--- src/rtl/pacman_map_arbiter_if.sv ---
// Signal bundle between the two map-row requesters, the read arbiter and the
// map block memory read port.
interface pacman_map_arbiter_if;
    logic         req0;
    logic [5:0]   addr0;
    logic         gnt0;
    logic         rvalid0;
    logic [127:0] rdata0;

    logic         req1;
    logic [5:0]   addr1;
    logic         gnt1;
    logic         rvalid1;
    logic [127:0] rdata1;

    logic         mem_ena;
    logic [5:0]   mem_addra;
    logic [127:0] mem_douta;

    modport slave (
        input  req0, addr0, req1, addr1, mem_douta,
        output gnt0, rvalid0, rdata0, gnt1, rvalid1, rdata1, mem_ena, mem_addra
    );

    modport master (
        output req0, addr0, req1, addr1, mem_douta,
        input  gnt0, rvalid0, rdata0, gnt1, rvalid1, rdata1, mem_ena, mem_addra
    );
endinterface

--- src/rtl/pacman_map_arbiter.sv ---
// Two-port read arbiter for the Pacman map block memory: display port has
// priority, game-logic port gets a slot after MAX_WAIT consecutive denials.
module pacman_map_arbiter #(
    parameter int RD_LATENCY = 1,
    parameter int MAX_WAIT   = 4
) (
    input logic                 clka,
    input logic                 rst,
    pacman_map_arbiter_if.slave bus
);
    localparam logic [3:0] WAIT_LIMIT = 4'(MAX_WAIT);

    logic                req0, req1;
    logic                gnt0, gnt1;
    logic [3:0]          wcnt;
    logic [RD_LATENCY:0] vld_pipe;
    logic [RD_LATENCY:0] own_pipe;
    logic                ret_vld, ret_own;

    // Requests are masked by reset so grants drop the moment rst rises.
    assign req0 = bus.req0 & ~rst;
    assign req1 = bus.req1 & ~rst;

    assign gnt1     = req1 & (~req0 | (wcnt == WAIT_LIMIT));
    assign gnt0     = req0 & ~gnt1;
    assign bus.gnt0 = gnt0;
    assign bus.gnt1 = gnt1;

    always_ff @(posedge clka or posedge rst) begin
        if (rst) begin
            wcnt <= '0;
        end else if (~req1 | gnt1) begin
            wcnt <= '0;
        end else if (wcnt != WAIT_LIMIT) begin
            wcnt <= wcnt + 4'd1;
        end
    end

    always_ff @(posedge clka or posedge rst) begin
        if (rst) begin
            bus.mem_ena   <= 1'b0;
            bus.mem_addra <= '0;
        end else begin
            bus.mem_ena <= gnt0 | gnt1;
            if (gnt0) begin
                bus.mem_addra <= bus.addr0;
            end else if (gnt1) begin
                bus.mem_addra <= bus.addr1;
            end
        end
    end

    // Stage 0 lines up with mem_ena; stage RD_LATENCY lines up with mem_douta.
    always_ff @(posedge clka or posedge rst) begin
        if (rst) begin
            vld_pipe <= '0;
            own_pipe <= '0;
        end else begin
            vld_pipe <= {vld_pipe[RD_LATENCY-1:0], gnt0 | gnt1};
            own_pipe <= {own_pipe[RD_LATENCY-1:0], gnt1};
        end
    end

    assign ret_vld = vld_pipe[RD_LATENCY];
    assign ret_own = own_pipe[RD_LATENCY];

    always_ff @(posedge clka or posedge rst) begin
        if (rst) begin
            bus.rvalid0 <= 1'b0;
            bus.rvalid1 <= 1'b0;
            bus.rdata0  <= '0;
            bus.rdata1  <= '0;
        end else begin
            bus.rvalid0 <= ret_vld & ~ret_own;
            bus.rvalid1 <= ret_vld & ret_own;
            if (ret_vld & ~ret_own) begin
                bus.rdata0 <= bus.mem_douta;
            end
            if (ret_vld & ret_own) begin
                bus.rdata1 <= bus.mem_douta;
            end
        end
    end
endmodule
--- src/flat_wrapper.sv ---
// flat-port wrapper written by rule: the top's interface ports become plain ports
module pacman_map_arbiter_flat 
#(
    parameter int RD_LATENCY = 1,
    parameter int MAX_WAIT   = 4
)
  (clka, rst, bus_req0, bus_addr0, bus_req1, bus_addr1, bus_mem_douta, bus_gnt0, bus_rvalid0, bus_rdata0, bus_gnt1, bus_rvalid1, bus_rdata1, bus_mem_ena, bus_mem_addra);
  pacman_map_arbiter_if bus_i ();
  input logic clka;
  input logic rst;
  input wire logic [$bits(bus_i.req0)-1:0] bus_req0;
  input wire logic [$bits(bus_i.addr0)-1:0] bus_addr0;
  input wire logic [$bits(bus_i.req1)-1:0] bus_req1;
  input wire logic [$bits(bus_i.addr1)-1:0] bus_addr1;
  input wire logic [$bits(bus_i.mem_douta)-1:0] bus_mem_douta;
  output wire logic [$bits(bus_i.gnt0)-1:0] bus_gnt0;
  output wire logic [$bits(bus_i.rvalid0)-1:0] bus_rvalid0;
  output wire logic [$bits(bus_i.rdata0)-1:0] bus_rdata0;
  output wire logic [$bits(bus_i.gnt1)-1:0] bus_gnt1;
  output wire logic [$bits(bus_i.rvalid1)-1:0] bus_rvalid1;
  output wire logic [$bits(bus_i.rdata1)-1:0] bus_rdata1;
  output wire logic [$bits(bus_i.mem_ena)-1:0] bus_mem_ena;
  output wire logic [$bits(bus_i.mem_addra)-1:0] bus_mem_addra;
  assign bus_i.req0 = bus_req0;
  assign bus_i.addr0 = bus_addr0;
  assign bus_i.req1 = bus_req1;
  assign bus_i.addr1 = bus_addr1;
  assign bus_i.mem_douta = bus_mem_douta;
  assign bus_gnt0 = bus_i.gnt0;
  assign bus_rvalid0 = bus_i.rvalid0;
  assign bus_rdata0 = bus_i.rdata0;
  assign bus_gnt1 = bus_i.gnt1;
  assign bus_rvalid1 = bus_i.rvalid1;
  assign bus_rdata1 = bus_i.rdata1;
  assign bus_mem_ena = bus_i.mem_ena;
  assign bus_mem_addra = bus_i.mem_addra;
  pacman_map_arbiter #(.RD_LATENCY(RD_LATENCY), .MAX_WAIT(MAX_WAIT)) u_core (.clka(clka), .rst(rst), .bus(bus_i));
endmodule
--- config.mk ---
export PLATFORM = ihp-sg13g2
export DESIGN_NAME = pacman_map_arbiter_flat
export DESIGN_NICKNAME = d
export VERILOG_FILES = /design/src/rtl/pacman_map_arbiter_if.sv /design/src/rtl/pacman_map_arbiter.sv /design/src/flat_wrapper.sv
export SDC_FILE = /design/constraint.sdc
export NUM_CORES = 1
export LEC_CHECK = 0
export CORE_UTILIZATION = 31
export CTS_CLUSTER_SIZE = 6
export DETAILED_ROUTE_END_ITERATION = 12
export DONT_BUFFER_PORTS = 1
export SYNTH_ARGS = -nofsm -noshare
export SYNTH_HDL_FRONTEND = slang
export SYNTH_SLANG_ARGS = --single-unit
--- constraint.sdc ---
create_clock -name clka -period 6.8 [get_ports clka]
set_input_delay 1.02 -clock clka [delete_from_list [all_inputs] [get_ports clka]]
set_output_delay 1.02 -clock clka [all_outputs]
set_load 0.02 [all_outputs]
==> results of run 1 <==
[synth_stat cells]
library cell / instances
buf_4: 4
mux2_1: 256
inv_1: 15
buf_2: 6
nand3_1: 1
or2_2: 1
a221oi_1: 6
xnor2_1: 2
nor2b_2: 1
buf_8: 20
xor2_1: 1
inv_4: 1
nor2_2: 1
nand2_1: 3
a21oi_2: 2
nor2_1: 10
dfrbpq_1: 272
nor2b_1: 2
nor3_2: 1
nand2b_1: 1
[power by group through the flow]
stage	clock network, mW	registers, mW	logic (mW)
floorplan	0	2.83	0.218
CTS	1.64	2.89	0.243
global route	1.70	2.91	0.264
finish	1.63	2.88	0.240
global placement	0	2.90	0.236
detailed placement	0	2.90	0.241
[area by class of cell]
class | count | area, um2
clock buffer | 57 | 2390
clock inverter | 1 | 10.9
fill | 3576 | 39400
inverter | 16 | 92.5
multi-input combinational | 288 | 4990
sequential | 272 | 13300
timing repair buffer | 79 | 573
[logic make-up after synthesis]
| group | count (synthesis) | share of synthesized area, % |
|---|---|---|
| XOR/XNOR | 3 | 0.229 |
| AO/OA/AOI/OAI | 8 | 0.612 |
| flip-flops | 272 | 70.2 |
| multiplexers | 256 | 24.5 |
| buffers and inverters | 46 | 3.56 |
| AND/OR/NAND/NOR | 21 | 0.956 |
[through the flow]
stage          setup slack [ns]  power [mW]
2_1_floorplan             0.980        3.05
3_3_place_gp               4.10        3.14
3_5_place_dp               4.06        3.14
4_1_cts                    4.32        4.77
5_1_grt                    4.28        4.87
6_report                   4.31        4.74
[critical path, cell delays in order]
cell and delay, ns:
nand2b_1 0.08, a21oi_2 0.06, nor3_2 0.32
[layer usage]
layer | vias up | part of all wire [%] | GRT usage [%]
Metal4 | 0 | 0.83 | 0.194
Metal2 | 2556 | 47 | 13.5
Metal5 | - | 0 | 0
Metal3 | 27 | 52 | 11.7
Metal1 | 2582 | - | -
[worst min path at each step]
stage	start	to	cells after the start
3_3_place_gp	u_core.own_pipe[0]	u_core.own_pipe[1]	0
4_1_cts	u_core.own_pipe[0]	u_core.own_pipe[1]	0
5_1_grt	u_core.own_pipe[0]	u_core.own_pipe[1]	0
6_report	u_core.own_pipe[0]	u_core.own_pipe[1]	0
3_5_place_dp	u_core.own_pipe[0]	u_core.own_pipe[1]	0
2_1_floorplan	u_core.own_pipe[0]	u_core.own_pipe[1]	0
[cells in the final DEF (no fill, tap or decap)]
master | synthesis | final
a21oi_2 | 2 | 2
a221oi_1 | 6 | 6
buf_1 | 0 | 79
buf_16 | 0 | 48
buf_8 | 20 | 9
dfrbpq_1 | 272 | 272
inv_1 | 15 | 15
inv_4 | 1 | 2
mux2_1 | 256 | 256
nand2_1 | 3 | 3
nand2b_1 | 1 | 1
nand3_1 | 1 | 1
nor2_1 | 10 | 10
nor2_2 | 1 | 1
nor2b_1 | 2 | 2
nor2b_2 | 1 | 1
nor3_2 | 1 | 1
or2_2 | 1 | 1
xnor2_1 | 2 | 2
xor2_1 | 1 | 1
[sequential cells by signal (all words and copies together), names as in the netlist]
name and cells:
u_core.vld_pipe 2, u_core.bus.rvalid0 1, u_core.wcnt 4, u_core.bus.rvalid1 1, u_core.bus.rdata0 128, u_core.bus.rdata1 128, u_core.bus.mem_addra 6, u_core.own_pipe 2
==> run_results.csv, run 1 <==
group,metric,value,unit
worst_setup_path,arrival,1.47,ns
worst_setup_path,cp-start-kind,"input port",
synth,syn_area_per_cell,31.3,um2
synth,synthTopCellsByArea,"dfrbpq_1, mux2_1, buf_8",
cells_and_area,drive_gt1_share,9.12,%
detailed_routing,metal4_length,325,um
synth,synth_cell_types,20,
worst_setup_path,worstPathMaxFanout,8,
cells_and_area,final_nets,856,
timing,drv_fanout,0,
clock_tree,cts_max_path_buffers,3,
clock_tree,root_buffer,"buf_8",
synth,syn-num-nets,750,
power,power.share.clock,34.3,%
timing,fin_crit,2.49,ns
grt,grt_pass1_vias,5868,
cells_and_area,diodes,0,
clock_tree,cts_tree,"built",
clock_tree,clk_latency,0.32,ns
synth,ys_warn_count,1,
timing,slew_viol_final,0,
timing,finalSetupTns,0,ns
clock_tree,cts_buffers,55,
detailed_routing,wl_metal2,18600,um
grt,antenna_found_initial,0,
power,sw_frac_of_total,19.7,%
detailed_routing,dr.first_iter.drc_count,199,
timing,tightest_slew,0.374,ns
run,cap_viol_max_count,0,
die,n_tap_cell,0,
worst_setup_path,reg2reg_from,"u_core.vld_pipe[1]",
clock_tree,cts_hold_buf,0,
synth,netlist_instances,606,
detailed_routing,firstDrtPassIters,4,
grt,grt_max_degree,9,
timing,slew_headroom,85.1,%
die,initial_core_util,31.3,%
power,power_density,222,nW/um2
power,power.internal,3.81,mW
timing,finClkSkew,0.00546,ns
detailed_routing,wl_per_cell,55.2,um
worst_setup_path,endpoint,"bus_gnt1",
timing,setup_violations,0,
worst_hold_path,hold_class,"flop to flop",
timing,timing.final.crit_share,36.7,%
timing,final_hold_viol_count,0,
synth,synth.cell_area,19000,um2
cells_and_area,fin_cells,713,
detailed_routing,wl,39400,um
power,p_sw,0.936,mW
worst_setup_path,endpoint_kind,"output pin",
place,io_buffers,0,
die,core-area,60700,um2
detailed_routing,via_count,5165,
timing,max_freq,0.401,GHz
die,die_width,282,um
timing,hold-worst-slack,0.206,ns
place,dp.cells,655,
grt,gr-total-overflow,0,
detailed_routing,ant_nets,0,
die,die_area,79800,um2
synth,synth_area_leader_cell,"dfrbpq_1",
detailed_routing,routed_via_density,7.24,
worst_setup_path,rr_endpoint,"u_core.bus.rdata0[110]",
place,dp_hpwl,31500,um
clock_tree,htree_num_levels,3,
clock_tree,cts_resized,0,
grt,grt_pass1_wl,55700,um
detailed_routing,route.detailed.drc,0,
synth,synth_seq_cells,272,
detailed_routing,wl_metal3,20500,um
die,die_y,282,um
cells_and_area,area_growth,12.6,%
worst_setup_path,rr_worst_depth,7,
synth,seq_area_frac_synth,70.2,%
cells_and_area,fin_util,35.2,%
place,dpl_cell_area,19000,um2
outcome,status,"finished clean",
clock_tree,clk_pin_slew,0.03,ns
power,vdd_ir_drop_max,1.51,mV
place,routabilityCongestion,0.610,
cells_and_area,finish.instance_area,21400,um2
clock_tree,numClockSinks,272,
die,rows,65,
clock_tree,cts_setup_buffers,0,
worst_setup_path,cp-startpoint,"rst",
synth,synth_top_area_share,70.2,%
worst_setup_path,cp_data_required_time,5.78,ns
power,p_seq_share,60.6,%
worst_setup_path,critical_path_class,"input port to output pin",
worst_setup_path,reg2reg_slack,4.86,ns
power,p_comb_share,5.1,%
power,leakage,2640,nW
die,top_level_ports,411,
grt,grtUsageTotal,6.33,%
timing,rsz0062_at_grt,"false",
Power figures use the tool's default switching activity.
==> run 2, diff against run 1 <==
clock period = 2.3 ns   (was 6.8 ns; I/O delays follow)
==> run_results.csv, run 2 (synthesized netlist as in run 1, its figures left out) <==
group,metric,value,unit
cells_and_area,fillers,3537,
power,leakage,2650,nW
grt,grt_max_degree,9,
timing,rsz0062_at_grt,"false",
worst_setup_path,critical_path_class,"flop to output pin",
power,vdd_ir_drop_max,6.16,mV
timing,drv_fanout,0,
die,n_tap_cell,0,
place,routabilityCongestion,0.604,
cells_and_area,diodes,0,
grt,grt_pass1_vias,5918,
clock_tree,htree_num_levels,3,
grt,gr-total-overflow,0,
clock_tree,cts_tree,"built",
cells_and_area,final_cell_mix,"dfrbpq_1, mux2_1, buf_1",
worst_setup_path,cpLargestDelayFamily,"simple AND/OR/NAND/NOR gates",
cells_and_area,fin_util,35.4,%
grt,grtUsageTotal,6.27,%
detailed_routing,wl,38800,um
worst_setup_path,cp_data_required_time,1.96,ns
worst_setup_path,cpPeakStageDelay,0.31,ns
power,sw_frac_of_total,19.6,%
timing,max_freq,0.721,GHz
outcome,status,"finished clean",
timing,finalSetupTns,0,ns
die,core-area,60700,um2
clock_tree,cts_resized,0,
detailed_routing,wl_per_cell,53.5,um
power,power.internal,11.3,mW
clock_tree,root_buffer,"buf_8",
clock_tree,clk_latency,0.31,ns
worst_setup_path,reg2reg_slack,1.09,ns
detailed_routing,ant_nets,0,
timing,setup_violations,0,
cells_and_area,final_nets,868,
detailed_routing,dr.first_iter.drc_count,262,
worst_setup_path,path_cells,"nor2b_2 > a21oi_2 > nor3_2",
die,initial_core_util,31.3,%
cells_and_area,reg_top3,"u_core.bus.rdata0 (128), u_core.bus.rdata1 (128), u_core.bus.mem_addra (6)",
detailed_routing,route.detailed.drc,0,
worst_hold_path,hold_class,"input port to flop",
place,dpl_cell_area,19100,um2
power,power_density,651,nW/um2
cells_and_area,final_common_cell,"dfrbpq_1",
clock_tree,cts_hold_buf,0,
grt,grt_pass1_wl,55000,um
power,p_seq_share,60.6,%
clock_tree,cts_buffers,55,
timing,slew_viol_final,0,
power,power.share.clock,34.3,%
detailed_routing,via_count,5135,
power,p_comb_share,5.1,%
timing,tightest_slew,0.372,ns
die,die_width,282,um
timing,slew_headroom,85.2,%
worst_setup_path,cp-start-kind,"flop",
die,rows,65,
cells_and_area,finish.instance_area,21500,um2
clock_tree,clk_pin_slew,0.02,ns
clock_tree,cts_max_path_buffers,3,
die,die_area,79800,um2
run,cap_viol_max_count,0,
cells_and_area,area_growth,13.4,%
timing,final_hold_viol_count,0,
worst_setup_path,arrival,1.04,ns
worst_setup_path,worstPathMaxFanout,8,
worst_setup_path,slowest_stage,"nor3_2",
timing,timing.final.crit_share,60.3,%
detailed_routing,firstDrtPassIters,4,
worst_setup_path,worst-path-buf-inv,0,
power,p_sw,2.75,mW
timing,fin_crit,1.39,ns
die,die_y,282,um
cells_and_area,drive_gt1_share,10.8,%
place,io_buffers,0,
clock_tree,numClockSinks,272,
detailed_routing,routed_via_density,7.08,
worst_setup_path,endpoint_kind,"output pin",
timing,finClkSkew,0.00856,ns
grt,antenna_found_initial,0,
place,dp_hpwl,31000,um
die,top_level_ports,411,
clock_tree,cts_setup_buffers,0,
==> run 2: cell count changes in the layout (fill, tap and decap cells not counted) <==
cell   previous run  this run
buf_2             0         9
buf_8             9        11
buf_4             0         1
inv_1            15        14
inv_4             2         3
==> run 2: worst reg2reg max path: stages (launching register included) <==
cell	delay, ns
dfrbpq_1	0.17
nor2b_1	0.13
buf_8	0.11
buf_1	0.20
buf_1	0.27
mux2_1	0.21
==> run 2: stage by stage <==
stage                     power [mW]  cells  setup slack (ns)  hold WS, ns
final                           14.0    725             0.913        0.132
after global routing            14.4    725             0.812       0.0975
after CTS                       14.1    725             0.878       0.0978
after detailed placement        9.27    667              1.01        0.186
after global placement          9.26    667              1.03        0.202
after floorplan                 8.92    606             0.556        0.184
==> run 2: path summary, 6_finish.rpt <==
kind | to | start | depth (start not counted)
worst max-delay path | bus_gnt1 | u_core.wcnt[2] | 3
worst min-delay path | u_core.vld_pipe[0] | rst | 1
worst max register to register | u_core.bus.rdata0[3] | u_core.vld_pipe[1] | 5
worst min register to register | u_core.own_pipe[1] | u_core.own_pipe[0] | 0
max in group asynchronous | u_core.bus.rdata1[96] | rst | 4
min in group asynchronous | u_core.bus.rdata1[51] | rst | 1
==> run 2: final cells by class <==
class	count	area, um2	share of cell area [%]
Sequential cell	272	13300	61.9
Multi-Input combinational cell	288	4990	23.2
Clock buffer	57	2390	11.1
Timing Repair Buffer	91	717	3.33
Inverter	16	98.0	0.455
Clock inverter	1	10.9	0.0506
==> run 2: power groups by stage <==
stage | sequential (mW) | combinational (mW) | clock (mW)
6_report | 8.49 | 0.712 | 4.80
3_3_place_gp | 8.56 | 0.700 | 0
2_1_floorplan | 8.27 | 0.645 | 0
5_1_grt | 8.58 | 0.790 | 5.02
4_1_cts | 8.52 | 0.720 | 4.84
3_5_place_dp | 8.55 | 0.718 | 0
==> run 2: routing by layer <==
metal / up-vias / wire length, um / global-route usage, %
Metal1: 2597 / - / -
Metal2: 2519 / 19200 / 14.0
Metal3: 19 / 19400 / 11.3
Metal4: 0 / 121 / 0
Metal5: - / 0 / 0
==> run 3, diff against run 2 <==
clock period = 1.2 ns   (was 2.3 ns; I/O delays follow)
==> run_results.csv, run 3 (synthesized netlist as in run 1, its figures left out) <==
group,metric,value,unit
power,power.share.clock,33.7,%
worst_hold_path,hold_end,"u_core.vld_pipe[0]",
run,cap_viol_max_count,0,
detailed_routing,metal4_length,356,um
cells_and_area,diodes,0,
detailed_routing,route.detailed.drc,0,
detailed_routing,dr.first_iter.drc_count,258,
worst_setup_path,cpLargestDelayFamily,"simple AND/OR/NAND/NOR gates",
timing,setup_violations,0,
power,leakage,2540,nW
cells_and_area,reg_top3,"u_core.bus.rdata0 (128), u_core.bus.rdata1 (128), u_core.bus.mem_addra (6)",
place,dpl_cell_area,19400,um2
worst_hold_path,min_from,"bus_req0",
timing,timing.final.crit_share,91.2,%
die,die_width,282,um
timing,rsz0062_at_grt,"false",
worst_setup_path,endpoint_kind,"output pin",
detailed_routing,routed_via_density,6.73,
clock_tree,root_buffer,"buf_8",
detailed_routing,wl,43000,um
power,p_comb_share,6.6,%
grt,grtUsageTotal,6.91,%
worst_setup_path,rr_worst_depth,5,
cells_and_area,final_nets,1024,
worst_setup_path,worst-path-buf-inv,1,
timing,slew_viol_final,0,
grt,grt_pass1_wl,61100,um
worst_setup_path,reg2reg_slack,0.12,ns
worst_setup_path,arrival,0.91,ns
cells_and_area,drive_gt1_share,13.2,%
detailed_routing,wl_metal2,21700,um
power,power_density,1130,nW/um2
grt,grt_max_degree,9,
clock_tree,cts_tree,"built",
power,sw_frac_of_total,20.0,%
worst_setup_path,cpPeakStageDelay,0.18,ns
die,initial_core_util,31.3,%
detailed_routing,firstDrtPassIters,4,
detailed_routing,via_count,5931,
power,p_sw,5.46,mW
worst_setup_path,critical_path_class,"flop to output pin",
cells_and_area,final_cell_mix,"dfrbpq_1, mux2_1, dlygate4sd3_1",
place,io_buffers,0,
timing,hold-worst-slack,0.0520,ns
timing,final_hold_viol_count,0,
worst_setup_path,crit_cells,4,
worst_setup_path,path_cells,"nor2b_2 > a21oi_2 > nor3_2 > buf_2",
worst_setup_path,reg2reg_from,"u_core.own_pipe[1]",
place,dp_hpwl,31600,um
detailed_routing,wl_per_cell,48.8,um
timing,fin_crit,1.09,ns
die,die_y,282,um
worst_setup_path,rr_endpoint,"u_core.bus.rdata1[23]",
detailed_routing,wl_metal3,20900,um
clock_tree,cts_buffers,55,
die,rows,65,
worst_setup_path,worstPathMaxFanout,3,
timing,slew_headroom,87.8,%
outcome,status,"finished clean",
worst_setup_path,cp_data_required_time,1.02,ns
timing,finClkSkew,0.00747,ns
timing,drv_fanout,0,
cells_and_area,finish.instance_area,24200,um2
die,core-area,60700,um2
die,top_level_ports,411,
grt,gr-total-overflow,0,
clock_tree,clk_pin_slew,0.03,ns
grt,antenna_found_initial,0,
cells_and_area,final_common_cell,"dfrbpq_1",
worst_hold_path,hold_class,"input port to flop",
clock_tree,numClockSinks,272,
clock_tree,cts_max_path_buffers,3,
clock_tree,htree_num_levels,3,
cells_and_area,area_growth,27.3,%
place,routabilityCongestion,0.594,
die,n_tap_cell,0,
worst_setup_path,slowest_stage,"dfrbpq_2",
die,die_area,79800,um2
power,power,27.3,mW
detailed_routing,ant_nets,0,
timing,max_freq,0.914,GHz
power,vdd_ir_drop_max,20.6,mV
power,power.internal,21.9,mW
worst_setup_path,cp-start-kind,"flop",
timing,finalSetupTns,0,ns
timing,tightest_slew,0.305,ns
worst_hold_path,hold_depth,2,
clock_tree,clk_latency,0.32,ns
power,p_seq_share,59.7,%
grt,grt_pass1_vias,6605,
## run 3: cell types whose count changed in the layout (fill, tap and decap cells not counted), sizes merged
cell / before / now
buf: 148 / 162
dlygate4sd3: 0 / 142
## run 3: worst max path at each step
stage | from | endpoint | slack [ns]
2_1_floorplan | rst | u_core.bus.mem_addra[0] | 0.22
3_3_place_gp | u_core.vld_pipe[1] | u_core.bus.rdata0[92] | 0.15
3_5_place_dp | u_core.vld_pipe[1] | u_core.bus.rdata0[92] | 0.13
4_1_cts | u_core.wcnt[2] | bus_gnt1 | 0.01
5_1_grt | u_core.wcnt[2] | bus_gnt1 | 0.01
6_report | u_core.wcnt[2] | bus_gnt1 | 0.11
## run 3: final cells by class
class | instances | area (um2)
inverters | 16 | 105
fillers | 3336 | 36600
clock buffers | 57 | 2390
flip-flops and latches | 272 | 13300
multi-input cells | 288 | 4990
clock inverters | 1 | 10.9
repair buffers | 247 | 3340
## run 3: what timing repair did
action | in CTS | in global routing
hold buffers | 142 | 0
resized for setup | 2 | 1
setup buffers | 1 | 3
endpoints found under the setup margin | 1 | 2
hold endpoints to repair | 267 | 0
pin swaps | 1 | 2
gates cloned | 0 | 0
## run 3: worst reg2reg max path: cells and delay by family (launching register included)
kind	cells	stage delay [ns]
buffers and inverters	3	0.48
muxes	1	0.24
DFF	1	0.17
and+or+nand+nor	1	0.06
## run 3: power groups by stage
stage | logic [mW] | registers (mW) | clock network [mW]
6_report | 1.80 | 16.3 | 9.22
5_1_grt | 1.95 | 16.5 | 9.67
4_1_cts | 1.77 | 16.3 | 9.30
3_5_place_dp | 1.43 | 16.4 | 0
3_3_place_gp | 1.38 | 16.4 | 0
2_1_floorplan | 1.24 | 15.8 | 0
## run 3: stage by stage
| step | instances | util [%] | setup WS [ns] |
|---|---|---|---|
| 2_1_floorplan | 606 | - | 0.220 |
| 3_3_place_gp | 677 | 32.0 | 0.153 |
| 3_5_place_dp | 677 | 32.0 | 0.130 |
| 4_1_cts | 878 | 39.7 | 0.0143 |
| 5_1_grt | 881 | 39.8 | 0.0107 |
| 6_report | 881 | 39.8 | 0.105 |
## run 3: per-layer routing
layer / share of wire (%) / GRT usage (%) / vias to the layer above
Metal1: - / - / 2923
Metal2: 51 / 15.9 / 2952
Metal3: 49 / 12.0 / 56
Metal4: 0.83 / 0.0538 / 0
Metal5: 0 / 0 / -
